### config.mk
export PLATFORM = ihp-sg13g2
export DESIGN_NAME = if_id_hazard
export DESIGN_NICKNAME = d
export VERILOG_FILES = /design/src/rtl/cpu_pkg.sv /design/src/rtl/sat_counter.sv /design/src/rtl/if_id_hazard.sv
export SDC_FILE = /design/constraint.sdc
export NUM_CORES = 1
export LEC_CHECK = 0
export ABC_AREA = 0
export BUFFER_PORTS_ARGS = -buffer_cell sg13g2_buf_2
export CAP_MARGIN = 5
export CORE_MARGIN = 20
export CORE_UTILIZATION = 45
export DETAILED_ROUTE_END_ITERATION = 8
export GPL_TIMING_DRIVEN = 0
export PLACE_DENSITY = 0.83
export SYNTH_ARGS = -nofsm -noshare
export SYNTH_HDL_FRONTEND = slang
export SYNTH_HIERARCHICAL = 1
export SYNTH_SLANG_ARGS = --single-unit
### constraint.sdc
create_clock -name clk_i -period 1.8 [get_ports clk_i]
set_clock_uncertainty 0.05 [all_clocks]
set_input_delay 0.18 -clock clk_i [delete_from_list [all_inputs] [get_ports clk_i]]
set_output_delay 0.18 -clock clk_i [all_outputs]
set_load 0.01 [all_outputs]
### src/rtl/cpu_pkg.sv
// Shared constants for the 5-stage core: opcodes, instruction field positions and the NOP word.
package cpu_pkg;

    localparam int unsigned INSTR_W = 32;
    localparam int unsigned REG_W   = 5;
    localparam int unsigned OP_W    = 6;

    localparam int unsigned OP_MSB = 31;
    localparam int unsigned OP_LSB = 26;
    localparam int unsigned RS_MSB = 25;
    localparam int unsigned RS_LSB = 21;
    localparam int unsigned RT_MSB = 20;
    localparam int unsigned RT_LSB = 16;

    localparam logic [OP_W-1:0] OP_RTYPE = 6'h00;
    localparam logic [OP_W-1:0] OP_BEQ   = 6'h04;
    localparam logic [OP_W-1:0] OP_SW    = 6'h2B;
    localparam logic [OP_W-1:0] OP_LW    = 6'h23;

    localparam logic [INSTR_W-1:0] NOP_WORD = 32'h0000_0000;

    // Instructions that read rt as a source operand in ID.
    function automatic logic op_uses_rt(input logic [OP_W-1:0] op);
        return (op == OP_RTYPE) || (op == OP_BEQ) || (op == OP_SW);
    endfunction

endpackage

### src/rtl/sat_counter.sv
// Saturating up-counter with synchronous reset; holds at all-ones instead of wrapping.
module sat_counter #(
    parameter int unsigned W = 16
) (
    input  logic         clk_i,
    input  logic         rst_i,
    input  logic         inc_i,
    output logic [W-1:0] cnt_o
);

    localparam logic [W-1:0] CNT_MAX = '1;

    always_ff @(posedge clk_i) begin
        if (rst_i) begin
            cnt_o <= '0;
        end else if (inc_i && (cnt_o != CNT_MAX)) begin
            cnt_o <= cnt_o + W'(1);
        end
    end

endmodule

### src/rtl/if_id_hazard.sv
// IF/ID pipeline register with load-use hazard detection, branch/jump flush
// and saturating stall/flush performance counters.
module if_id_hazard
    import cpu_pkg::*;
#(
    parameter int unsigned CNT_W     = 16,
    parameter logic [31:0] NOP_INSTR = 32'h0000_0000
) (
    input  logic             clk_i,
    input  logic             rst_i,
    input  logic [31:0]      instr_i,
    input  logic [31:0]      pc_i,
    input  logic             flush_i,
    input  logic             ex_memread_i,
    input  logic [4:0]       ex_rt_i,
    output logic [31:0]      instr_o,
    output logic [31:0]      pc_o,
    output logic             valid_o,
    output logic             pc_write_o,
    output logic             ctrl_zero_o,
    output logic [CNT_W-1:0] stall_cnt_o,
    output logic [CNT_W-1:0] flush_cnt_o
);

    logic [INSTR_W-1:0] instr_q;
    logic [31:0]        pc_q;
    logic               valid_q;

    logic [OP_W-1:0]  op;
    logic [REG_W-1:0] rs;
    logic [REG_W-1:0] rt;
    logic             uses_rt;
    logic             hazard;
    logic             stall_inc;
    logic             flush_inc;

    // Load-use compare against the instruction sitting in ID; r0 never stalls.
    always_comb begin
        op      = instr_q[OP_MSB:OP_LSB];
        rs      = instr_q[RS_MSB:RS_LSB];
        rt      = instr_q[RT_MSB:RT_LSB];
        uses_rt = op_uses_rt(op);
        hazard  = valid_q && ex_memread_i && (ex_rt_i != 5'd0) &&
                  ((ex_rt_i == rs) || (uses_rt && (ex_rt_i == rt)));
    end

    assign pc_write_o  = !hazard;
    assign ctrl_zero_o = hazard || !valid_q;

    // A stall wins over flush: the branch in ID must re-resolve with fresh operands.
    always_ff @(posedge clk_i) begin
        if (rst_i) begin
            instr_q <= NOP_INSTR;
            pc_q    <= '0;
            valid_q <= 1'b0;
        end else if (hazard) begin
            instr_q <= instr_q;
            pc_q    <= pc_q;
            valid_q <= valid_q;
        end else if (flush_i) begin
            instr_q <= NOP_INSTR;
            pc_q    <= pc_i;
            valid_q <= 1'b0;
        end else begin
            instr_q <= instr_i;
            pc_q    <= pc_i;
            valid_q <= 1'b1;
        end
    end

    assign instr_o = instr_q;
    assign pc_o    = pc_q;
    assign valid_o = valid_q;

    assign stall_inc = hazard;
    assign flush_inc = flush_i && !hazard;

    sat_counter #(.W(CNT_W)) u_stall_cnt (
        .clk_i (clk_i),
        .rst_i (rst_i),
        .inc_i (stall_inc),
        .cnt_o (stall_cnt_o)
    );

    sat_counter #(.W(CNT_W)) u_flush_cnt (
        .clk_i (clk_i),
        .rst_i (rst_i),
        .inc_i (flush_inc),
        .cnt_o (flush_cnt_o)
    );

endmodule

* Word level (Yosys, flattened, before mapping) *
Index checks and enable logic that the tools add are counted.

word-level totals
  output and inout port bits = 99
  bits of input ports = 73
  word-level logic and storage cells = 30
  bits in latches = 0
  ROM bits = 0
  bits in writable memories = 0
  register bits after elaboration = 97
  memories = 0

cells by class
  shifts and indexed selects = 0
  muxes and demuxes = 2
  reductions and logical operators = 15
  divide/modulo/power cells = 0
  eq/ne operators = 6
  add/sub/neg operators = 2
  bitwise logic cells = 0
  $mul = 0
  magnitude comparators = 0

operator list
  kind                   count
  $add 16x1->16 const B  2
  $mux 32                1
  $ne 16x16->1 const B   2
  $eq 5x5->1             2
  $logic_and 1x1->1      7
  $eq 6x3->1 const B     1
  $eq 6x6->1 const B     1
  $logic_not 6->1        1
  $reduce_bool 5->1      1
  $logic_or 1x1->1       4
  $logic_not 1->1        2
  $mux 1                 1

* Depth between registers and ports, before layout *
Gate-level depths: netlist (run 1).

  word-level depth = 9
  gate-level depth with buffers = 10
  mapped depth without buffers = 9

* Hierarchy *
The synthesis (run 1) kept the hierarchy.

modules (own cells, without submodules)
  module        sequential area each (um^2)  area an instance (um^2)  instances  cells each
  if_id_hazard  3184.3                       5802.5                   1          326
  sat_counter   783.8                        1571.3                   2          96

* Least setup slack after synthesis (run 1) *
OpenSTA, ideal clock, no wires.

  path kind = input port to flip-flop
  from = in ex_rt_i[3]
  to = reg u_flush_cnt.cnt_o[11]
  path slack = 0.235 ns
  required time = 1.628 ns
  buffers on the path = 1
  cell stages on the path = 10
  arrival time = 1.393 ns
  library setup time = 0.122 ns
  cell sequence = nor4_2 > a21oi_1 > nand4_1 > buf_4 > nand2_2 > nor2_1 > nand2_1 > nor3_2 > and2_1 > mux2_1

between the ends
  cells in the longest elaborated chain, start to end = 7
  elaborated cells on any way between the ends = 10
  classes of those cells = eq/ne: 2; reduce/logical: 8

RTL lines
  what                  line                text
  start, declared       if_id_hazard.sv:15  input logic [4:0] ex_rt_i,
  $eq 5x5->1            if_id_hazard.sv:44  ((ex_rt_i == rs) || (uses_rt && (ex_rt_i == rt)));
  $logic_and 1x1->1     if_id_hazard.sv:44
  $logic_or 1x1->1      if_id_hazard.sv:44
  $logic_and 1x1->1 *   if_id_hazard.sv:43  hazard = valid_q && ex_memread_i && (ex_rt_i != 5'd0) &&
  named net hazard      if_id_hazard.sv:33  logic hazard;
  $logic_not 1->1 *     if_id_hazard.sv:76  assign flush_inc = flush_i && !hazard;
  $logic_and 1x1->1 *   if_id_hazard.sv:76
  named net flush_inc   if_id_hazard.sv:35  logic flush_inc;
  $logic_and 1x1->1 *   sat_counter.sv:16   end else if (inc_i && (cnt_o != CNT_MAX)) begin
  end signal, assigned  sat_counter.sv:17   cnt_o <= cnt_o + W'(1);
  end, declared         sat_counter.sv:8    output logic [W-1:0] cnt_o

Mark *: on every way through the listed nets, which the timed path passes. The rest lies on a longest branch.
A chain may end at the register's enable or synchronous reset.

* Final worst setup path (run 1) *
  from = reg instr_q[19] (netlist: instr_o[19])
  to = reg u_stall_cnt.cnt_o[9]

between the ends
  cells in the longest elaborated chain, start to end = 5

RTL lines
  what                    line                text
  start, declared         if_id_hazard.sv:25  logic [INSTR_W-1:0] instr_q;
  start signal, assigned  if_id_hazard.sv:57  instr_q <= instr_q;
  start signal, assigned  if_id_hazard.sv:65  instr_q <= instr_i;
  $eq 5x5->1              if_id_hazard.sv:44
  $logic_and 1x1->1       if_id_hazard.sv:44
  $logic_or 1x1->1        if_id_hazard.sv:44
  $logic_and 1x1->1       if_id_hazard.sv:43
  named net hazard        if_id_hazard.sv:33
  $logic_and 1x1->1       sat_counter.sv:16
  end signal, assigned    sat_counter.sv:17
  end, declared           sat_counter.sv:8

The timed path passes the listed nets, and every way through them passes these cells.

==> flow_summary.yaml, run 1 <==
placed_design:
  dp_slack_ns: -0.4594
  place_inst: 823
  portBuffers: 171
  post-dp-hpwl_um: 18670
  gp_congestion: 0.6093
  place_area_um2: 11470
detailed_routing:
  dr_wl_metal3_um: 10120
  postRouteAntennaNets: 0
  viasPerCell: 5.696
  drt_iter0_drc: 220
  post_drt_wl_per_cell_um: 26.92
  vias: 5092
  highest_layer: "Metal4"
  drt_pass1_iterations: 4
  drc_errors: 0
  wl_metal4_um: 518
  wl_metal2_um: 13430
  routed_wl_um: 24070
floorplan:
  fp.dieH_um: 181.0
  start_util: 0.4674
  dieWidth_um: 181.0
  ios: 172
  coreArea_um2: 19140
  placementRows: 36
  fp.dieArea_um2: 32760
  taps: 0
layout:
  drive_gt1_frac: 0.2931
  utilization: 0.6697
  synthToLayoutAreaGrowth_pct: 43.29
  final_cells: 894
  final_nets: 954
  n_antenna_cell: 0
  design_area_um2: 12820
sta:
  finalCritPeriodShare: 0.9988
  fmax_ghz: 0.5562
  timing.final.max_slew_violations: 0
  rsz0062_at_grt: "true"
  final.setup.worst_slack_ns: 0.002242
  worstMarginPinSlew_ns: 0.2746
  slew_headroom: 0.8905
  setup_viol: 0
  fin_crit_ns: 1.798
  hold_viol: 0
  drv_fanout: 1
clocking:
  cts_sinks: 97
  clk_latency_ns: 0.29
  cts_tree: "done"
  cts_max_path_buffers: 2
  cts.clk_slew.worst_paths_ns: 0.03
  cts_inserted_buffers: 17
  htreeDepth: 4
  cts-root-buf: "buf_8"
worst_hold_path:
  hp-class: "in2reg"
worst_setup_path:
  end_kind: "flip-flop"
  max_stage_delay_ns: 0.19
  worstPathMaxFanout: 5
  critPathLaunchType: "flip-flop"
  crit_chain: "xor2_1 -> nor4_2 -> nand4_1 -> buf_2 -> buf_16 -> nand2_2 -> buf_2 -> nand2_2 -> nor3_2 -> nand3b_1 -> mux2_1"
  arrival_ns: 1.92
  crit_family: "simple AND/OR/NAND/NOR gates"
  slowest_stage: "dfrbpq_2"
  critPathKind: "reg2reg"
  required_ns: 1.93
  path_buf_inv: 3
synth:
  syn_area_per_cell_um2: 17.27
  netlist.area_leader.share: 0.5312
  synthDistinctLibCells: 30
  synthTopCellsByArea: "dfrbpq_1 53%, a21oi_1 9.1%, o21ai_1 8.5%, nand4_1 5.5%, nand3_1 4.7%"
  yosysTopAreaCell: "dfrbpq_1"
  ys.flop_type: "dfrbpq_1"
  synth_common_cells: "97 x dfrbpq_1, 90 x a21oi_1, 84 x o21ai_1, 46 x nand3_1, 45 x nand4_1"
  yosys_warnings: 5
  synth-seq-area-share: 0.5312
  netlist_area_um2: 8945
  ys_seq_elements: 97
  synth.most_common_cell: "dfrbpq_1"
  syn_inst: 518
global_routing:
  grt_max_degree: 17
  antenna_found_initial: 0
  grt_pass1_wl_um: 35430
  grt_overflow: 0
  grt_use_total: 0.09523
  grt_pass1_vias: 5045
power:
  p_leak_nw: 479.7
  power.total_mw: 5.335
  peakVddDrop_mv: 9.096
  power_density_nw_per_um2: 416.3
run_status:
  outcome: "finished with violations"
  violations: "max-fanout violations"
job:
  maxCapViolCount: 0
==> routing by layer <==
layer | vias to the layer above | track usage
Metal1 | 2623 | -
Metal2 | 2357 | 0.2453
Metal3 | 112 | 0.1445
Metal4 | 0 | 0.003008
Metal5 | - | 0
==> state kept, by name (all words and copies together), names as in the netlist <==
register	flops
instr_o	32
u_flush_cnt/cnt_o	16
valid_o	1
u_stall_cnt/cnt_o	16
pc_o	32
==> worst register-to-register path: cells and delay by family (launching register included) <==
kind	cells	stage delay, ns
DFF	1	0.19
buffers and inverters	3	0.33
muxes	1	0.16
and+or+nand+nor	6	0.84
xor gates and xnor gates	1	0.12
==> layout by cell type (no fill, tap or decap), drive strengths merged <==
cell type | Yosys | routed
a21o | 2 | 2
a21oi | 90 | 90
and2 | 8 | 8
and3 | 4 | 4
and4 | 8 | 8
buf | 40 | 299
dfrbpq | 97 | 97
dlygate4sd3 | 0 | 8
inv | 15 | 30
mux2 | 6 | 6
nand2 | 14 | 14
nand2b | 2 | 2
nand3 | 46 | 46
nand3b | 2 | 2
nand4 | 45 | 45
nor2 | 14 | 14
nor2b | 8 | 8
nor3 | 9 | 9
nor4 | 8 | 8
o21ai | 84 | 84
or3 | 2 | 2
or4 | 1 | 1
tiehi | 3 | 97
xnor2 | 2 | 2
xor2 | 8 | 8
==> power by group <==
group	switching, mW	internal (mW)
clock network	0.669	1.35
logic	0.158	0.131
registers	0.0290	2.99
total	0.856	4.48
==> area by class of cell <==
type | instances | area, um^2
Buffer | 38 | 440.9
Clock buffer | 17 | 749.3
Clock inverter | 15 | 81.65
Fill cell | 976 | 6321
Inverter | 15 | 87.09
Multi-Input combinational cell | 363 | 3681
Sequential cell | 97 | 4768
Tie cell | 97 | 704.0
Timing Repair Buffer | 252 | 2304
==> what timing repair did <==
item | CTS | global route
pin swaps | 8 | 23
setup buffers | 18 | 18
hold endpoints to repair | 6 | 2
endpoints found under the setup margin | 29 | 43
hold buffers | 6 | 2
gates resized for setup | 15 | 26
==> cell families after synthesis <==
group,count (synthesis),synth area share
xor gates and xnor gates,10,0.01623
buffers and inverters,55,0.06085
DFF,97,0.5312
AOI/OAI and AO/OA,176,0.1793
and+or+nand+nor,171,0.1978
other,3,0.002434
muxes,6,0.01217
==> final timing paths <==
| path | to | slack [ns] | cells past startpoint | startpoint |
|---|---|---|---|---|
| worst max-delay path | u_stall_cnt/cnt_o[9] | 0.002 | 11 | instr_o[19] |
| worst min register to register | pc_o[26] | 0.25 | 2 | pc_o[26] |
| worst max register to register | u_stall_cnt/cnt_o[9] | 0.002 | 11 | instr_o[19] |
| worst min-delay path | pc_o[10] | 0.02 | 3 | pc_i[10] |
==> metrics by stage <==
stage,TNS (ns),hold WS (ns)
after floorplan,0,0.2049
after global placement,-1.230,0.2404
after detailed placement,-7.990,0.2422
after CTS,0,0.0008267
after global routing,-0.7747,0.0009223
final,0,0.01781
Power figures use the tool's default switching activity.
==> run 2: changes to the inputs <==
Settings changed: BUFFER_PORTS_ARGS -buffer_cell sg13g2_buf_2 to unset, DONT_BUFFER_PORTS set to 1, PLACE_DENSITY 0.83 to 0.73.
==> run 2 against run 1 <==
Effect of this change:
- the run still ends with max-fanout violations unresolved
- global-route usage up 0.18 points
- count of clock-buffer cells in the layout unchanged
- sequential power up 1%
- via count is 5.8% lower
- critical path depth increased by 1
- critical endpoint is now u_flush_cnt/cnt_o[6]
- highest routed layer unchanged
==> flow_summary.yaml, run 2 (synthesis results as in run 1) <==
floorplan:
  taps: 0
  placementRows: 36
  start_util: 0.4674
  coreArea_um2: 19140
  fp.dieArea_um2: 32760
  dieWidth_um: 181.0
  ios: 172
  fp.dieH_um: 181.0
worst_setup_path:
  critPathKind: "reg2reg"
  r2r_end: "u_flush_cnt/cnt_o[6]"
  worstPathMaxFanout: 5
  arrival_ns: 1.88
  required_ns: 1.92
  reg2reg_depth: 12
  rrSetupSlack_ns: 0.04
  end_kind: "flip-flop"
  critPathLaunchType: "flip-flop"
  worstReg2RegStart: "instr_o[24]"
sta:
  slew_headroom: 0.8842
  setup_viol: 0
  final.setup.worst_slack_ns: 0.03754
  fin_crit_ns: 1.762
  fmax_ghz: 0.5674
  fin_setup_tns_ns: 0
  rsz0062_at_grt: "true"
  timing.final.max_slew_violations: 0
  drv_fanout: 1
  finalCritPeriodShare: 0.9791
  hold_viol: 0
  worstMarginPinSlew_ns: 0.2904
layout:
  final_cell_mix: "97 x tiehi, 88 x a21oi_1, 86 x dfrbpq_1, 84 x o21ai_1, 69 x dlygate4sd3_1"
  design_area_um2: 12160
  multi_input_area_um2: 3683
  synthToLayoutAreaGrowth_pct: 35.94
  n_antenna_cell: 0
  layout_commonest_cell: "tiehi"
  drive_gt1_frac: 0.1125
  utilization: 0.6354
  regArea_um2: 4772
  final_nets: 833
  num-fill-cells: 907
detailed_routing:
  postRouteAntennaNets: 0
  wl_metal2_um: 12940
  drt_iter0_drc: 301
  viasPerCell: 6.206
  vias: 4797
  post_drt_wl_per_cell_um: 30.88
  drt_pass1_iterations: 5
  routed_wl_um: 23870
  wl_metal4_um: 899
  drc_errors: 0
  dr_wl_metal3_um: 10030
placed_design:
  dp_slack_ns: -0.4255
  post-dp-hpwl_um: 17890
  portBuffers: 0
  gp_congestion: 0.6093
  place_area_um2: 9918
worst_hold_path:
  min_path_cells: 3
  whs_endpoint: "u_stall_cnt/cnt_o[0]"
  hp-class: "in2reg"
  min_from: "rst_i"
clocking:
  cts.clk_slew.worst_paths_ns: 0.03
  cts_sinks: 97
  cts_max_path_buffers: 2
  cts_tree: "done"
  clk_latency_ns: 0.30
  cts-root-buf: "buf_8"
  cts_inserted_buffers: 17
  htreeDepth: 4
power:
  peakVddDrop_mv: 8.788
  power_density_nw_per_um2: 438.6
  p_leak_nw: 530.0
global_routing:
  grt_use_total: 0.09698
  grt_pass1_wl_um: 35660
  grt_overflow: 0
  grt_max_degree: 17
  antenna_found_initial: 0
  grt_pass1_vias: 4671
run_status:
  outcome: "finished with violations"
  violations: "max-fanout violations"
job:
  maxCapViolCount: 0
run 2: cell types whose count changed in the layout (fill, tap and decap cells not counted), moves of 2 or more:
cell,previous run,this run
dfrbpq_1,88,86
dfrbpq_2,9,11
dlygate4sd3_1,8,69
buf_1,71,67
buf_2,191,13
run 2: how the worst max path moves through the flow:
| stage | slack, ns | from | endpoint |
|---|---|---|---|
| after global routing | -0.09 | instr_o[24] | u_stall_cnt/cnt_o[6] |
| after floorplan | 0.23 | ex_rt_i[3] | u_flush_cnt/cnt_o[11] |
| after CTS | -0.01 | instr_o[31] | u_stall_cnt/cnt_o[14] |
| after detailed placement | -0.43 | instr_o[19] | u_flush_cnt/cnt_o[9] |
| final | 0.04 | instr_o[24] | u_flush_cnt/cnt_o[6] |
| after global placement | -0.1 | instr_o[18] | u_flush_cnt/cnt_o[9] |
run 2: stage by stage:
stage          hold WS, ns  std cells  power (mW)
2_1_floorplan       0.2049        612       3.155
6_report           0.05691        773       5.334
3_3_place_gp        0.2075        612       3.198
3_5_place_dp        0.2173        652       3.213
5_1_grt            0.04470        773       5.484
4_1_cts           0.001180        762       5.361
run 2: power breakdown:
part	internal (mW)	switching [mW]
clock network	1.35	0.680
registers	3.00	0.0605
logic	0.126	0.117
run 2: repair_timing:
action	4_1_cts	5_1_grt
setup buffers	10	11
hold buffers	68	1
gates resized for setup	20	15
pin swaps	10	20
endpoints found under the hold margin	67	1
cloned	0	0
setup endpoints to repair	32	69
run 2: per-layer routing:
layer,part of all wire,global-route usage,vias up
Metal3,0.42,0.1453,180
Metal2,0.54,0.2549,2239
Metal5,0,0,-
Metal4,0.038,0.0005469,0
Metal1,-,-,2378
run 2: worst max-delay path, stage by stage, from the launching register on:
cell and delay (ns):
dfrbpq_2 0.21, xor2_1 0.13, nor3_2 0.07, nand4_1 0.07, buf_4 0.11, buf_16 0.07
nand2_2 0.07, buf_1 0.10, nor2_2 0.11, and4_2 0.25, nand4_1 0.19, a21o_1 0.15
a21oi_1 0.06
run 2: cell type report:
class	count	share of cell area
Buffer	40	0.03805
Clock inverter	15	0.006714
Sequential cell	97	0.3924
Clock buffer	17	0.06162
Inverter	15	0.006714
Tie cell	97	0.05789
Multi-Input combinational cell	363	0.3029
Timing Repair Buffer	129	0.1337
==> run 3: changes to the inputs <==
Clock period 1.8 ns to 2.23 ns, I/O delays scaled along.
==> run 3 against run 2 <==
Effect of this change:
- the run still ends with max-fanout violations unresolved
- power is 19% lower
- count of clock-buffer cells in the layout did not move
- hold slack got worse by 0.049 ns
- die area unchanged
- core utilization down 2.0 points
- non-clock buffer count shrank 27
- combinational power shrank 23%
- first-iteration DRC count down 7.3%
- critical path depth down 1
- worst setup slack improved by 0.17 ns
- via count down 2.4%
- critical path type unchanged
- largest cell class unchanged
==> flow_summary.yaml, run 3 (synthesis results as in run 1) <==
detailed_routing:
  viasPerCell: 6.273
  routed_wl_um: 23400
  drt_iter0_drc: 279
  postRouteAntennaNets: 0
  drt_pass1_iterations: 4
  vias: 4680
  post_drt_wl_per_cell_um: 31.37
  drc_errors: 0
worst_setup_path:
  reg2reg_depth: 11
  r2r_end: "u_stall_cnt/cnt_o[6]"
  required_ns: 2.35
  path_buf_inv: 3
  end_kind: "flip-flop"
  cp.depth: 11
  worstReg2RegStart: "instr_o[29]"
  arrival_ns: 2.13
  crit_family: "simple AND/OR/NAND/NOR gates"
  cpMostUsedCell: "nand4_1"
  max_stage_delay_ns: 0.25
  critPathKind: "reg2reg"
  rrSetupSlack_ns: 0.21
  worstPathMaxFanout: 8
  crit_chain: "nand4_1 -> o21ai_1 -> nand4_1 -> buf_4 -> buf_2 -> nand2_2 -> buf_8 -> and4_1 -> nand4_1 -> a21o_1 -> a21oi_1"
  critPathLaunchType: "flip-flop"
  slowest_stage: "dfrbpq_1"
global_routing:
  antenna_found_initial: 0
  grt_use_total: 0.09481
  grt_pass1_vias: 4541
  grt_pass1_wl_um: 34820
  grt_max_degree: 17
  grt_overflow: 0
job:
  maxCapViolCount: 0
placed_design:
  place_inst: 652
  portBuffers: 0
  gp_congestion: 0.6093
  post-dp-hpwl_um: 17890
sta:
  setup_viol: 0
  fmax_ghz: 0.4955
  hold_viol: 0
  worstMarginPinSlew_ns: 0.2764
  timing.final.max_slew_violations: 0
  drv_fanout: 1
  finalCritPeriodShare: 0.9049
  fin_crit_ns: 2.018
  rsz0062_at_grt: "false"
  slew_headroom: 0.8898
clocking:
  cts.clk_slew.worst_paths_ns: 0.03
  cts-root-buf: "buf_8"
  cts_tree: "done"
  cts_max_path_buffers: 2
  htreeDepth: 4
  cts_inserted_buffers: 17
  cts_sinks: 97
  clk_latency_ns: 0.30
floorplan:
  taps: 0
  start_util: 0.4674
  placementRows: 36
  coreArea_um2: 19140
  fp.dieArea_um2: 32760
  dieWidth_um: 181.0
  fp.dieH_um: 181.0
  ios: 172
layout:
  final_cell_mix: "97 x dfrbpq_1, 97 x tiehi, 89 x a21oi_1, 84 x o21ai_1, 61 x dlygate4sd3_1"
  final_cells: 746
  synthToLayoutAreaGrowth_pct: 31.68
  drive_gt1_frac: 0.08177
  n_antenna_cell: 0
  final_nets: 806
worst_hold_path:
  hp-class: "in2reg"
  min_path_cells: 2
  whs_endpoint: "pc_o[2]"
  min_from: "pc_i[2]"
power:
  peakVddDrop_mv: 7.928
  p_leak_nw: 545.3
  power.total_mw: 4.295
  power_density_nw_per_um2: 364.6
run_status:
  violations: "max-fanout violations"
  outcome: "finished with violations"
[run 3: cell count changes in the layout (fill, tap and decap cells not counted), moves of 3 or more]
cell | before | now
dfrbpq_1 | 86 | 97
buf_1 | 67 | 53
dlygate4sd3_1 | 69 | 61
nand2_1 | 8 | 11
nand2_2 | 6 | 3
dfrbpq_2 | 11 | 0
buf_2 | 13 | 9
[run 3: routing by layer]
metal,global-route usage,wire (um)
Metal2,0.2480,12680
Metal3,0.1425,9897
Metal4,0.001094,821
Metal5,0,0
[run 3: cell type report]
type | instances | area [um^2]
fill | 946 | 7359
clock inverter | 15 | 81.65
buffer | 40 | 462.7
clock buffer | 17 | 749.3
timing repair buffer | 102 | 1312
inverter | 15 | 81.65
multi-input combinational | 363 | 3636
tie | 97 | 704.0
sequential | 97 | 4752
[run 3: per-stage QoR]
stage	hold slack, ns	setup WS [ns]	instance area, um^2	util	TNS, ns
floorplan	0.2479	0.6220	9627	-	0
global placement	0.2505	0.3013	9627	0.5030	0
detailed placement	0.2603	-0.003504	9918	0.5182	-0.003504
CTS	0.0002533	0.07722	11680	0.6104	0
global route	0.0002132	0.01287	11780	0.6155	0
finish	0.008187	0.2120	11780	0.6155	0
[run 3: worst max path at each step]
stage / from / end / slack [ns]
after floorplan: ex_rt_i[3] / u_flush_cnt/cnt_o[11] / 0.62
after global placement: ex_rt_i[3] / u_flush_cnt/cnt_o[9] / 0.30
after detailed placement: ex_rt_i[3] / u_flush_cnt/cnt_o[9] / -0.004
after CTS: instr_o[19] / u_flush_cnt/cnt_o[9] / 0.08
after global routing: instr_o[25] / u_stall_cnt/cnt_o[6] / 0.01
final: instr_o[29] / u_stall_cnt/cnt_o[6] / 0.21
[run 3: worst register-to-register path, stage by stage (launching register included)]
cell	delay, ns
dfrbpq_1	0.25
nand4_1	0.15
o21ai_1	0.16
nand4_1	0.17
buf_4	0.12
buf_2	0.15
nand2_2	0.09
buf_8	0.10
and4_1	0.23
nand4_1	0.19
a21o_1	0.17
a21oi_1	0.07
[run 3: what timing repair did]
| item | CTS | global route |
|---|---|---|
| setup buffers | 0 | 1 |
| gates resized for setup | 1 | 2 |
| endpoints found under the hold margin | 57 | 4 |
| hold buffers | 57 | 4 |
| pin swaps | 0 | 1 |
| setup endpoints to repair | 2 | 8 |
[run 3: where the power goes]
group | internal [mW] | total [mW] | switching (mW)
combinational | 0.0937 | 0.186 | 0.0919
sequential | 2.41 | 2.46 | 0.0487
clock | 1.09 | 1.65 | 0.552
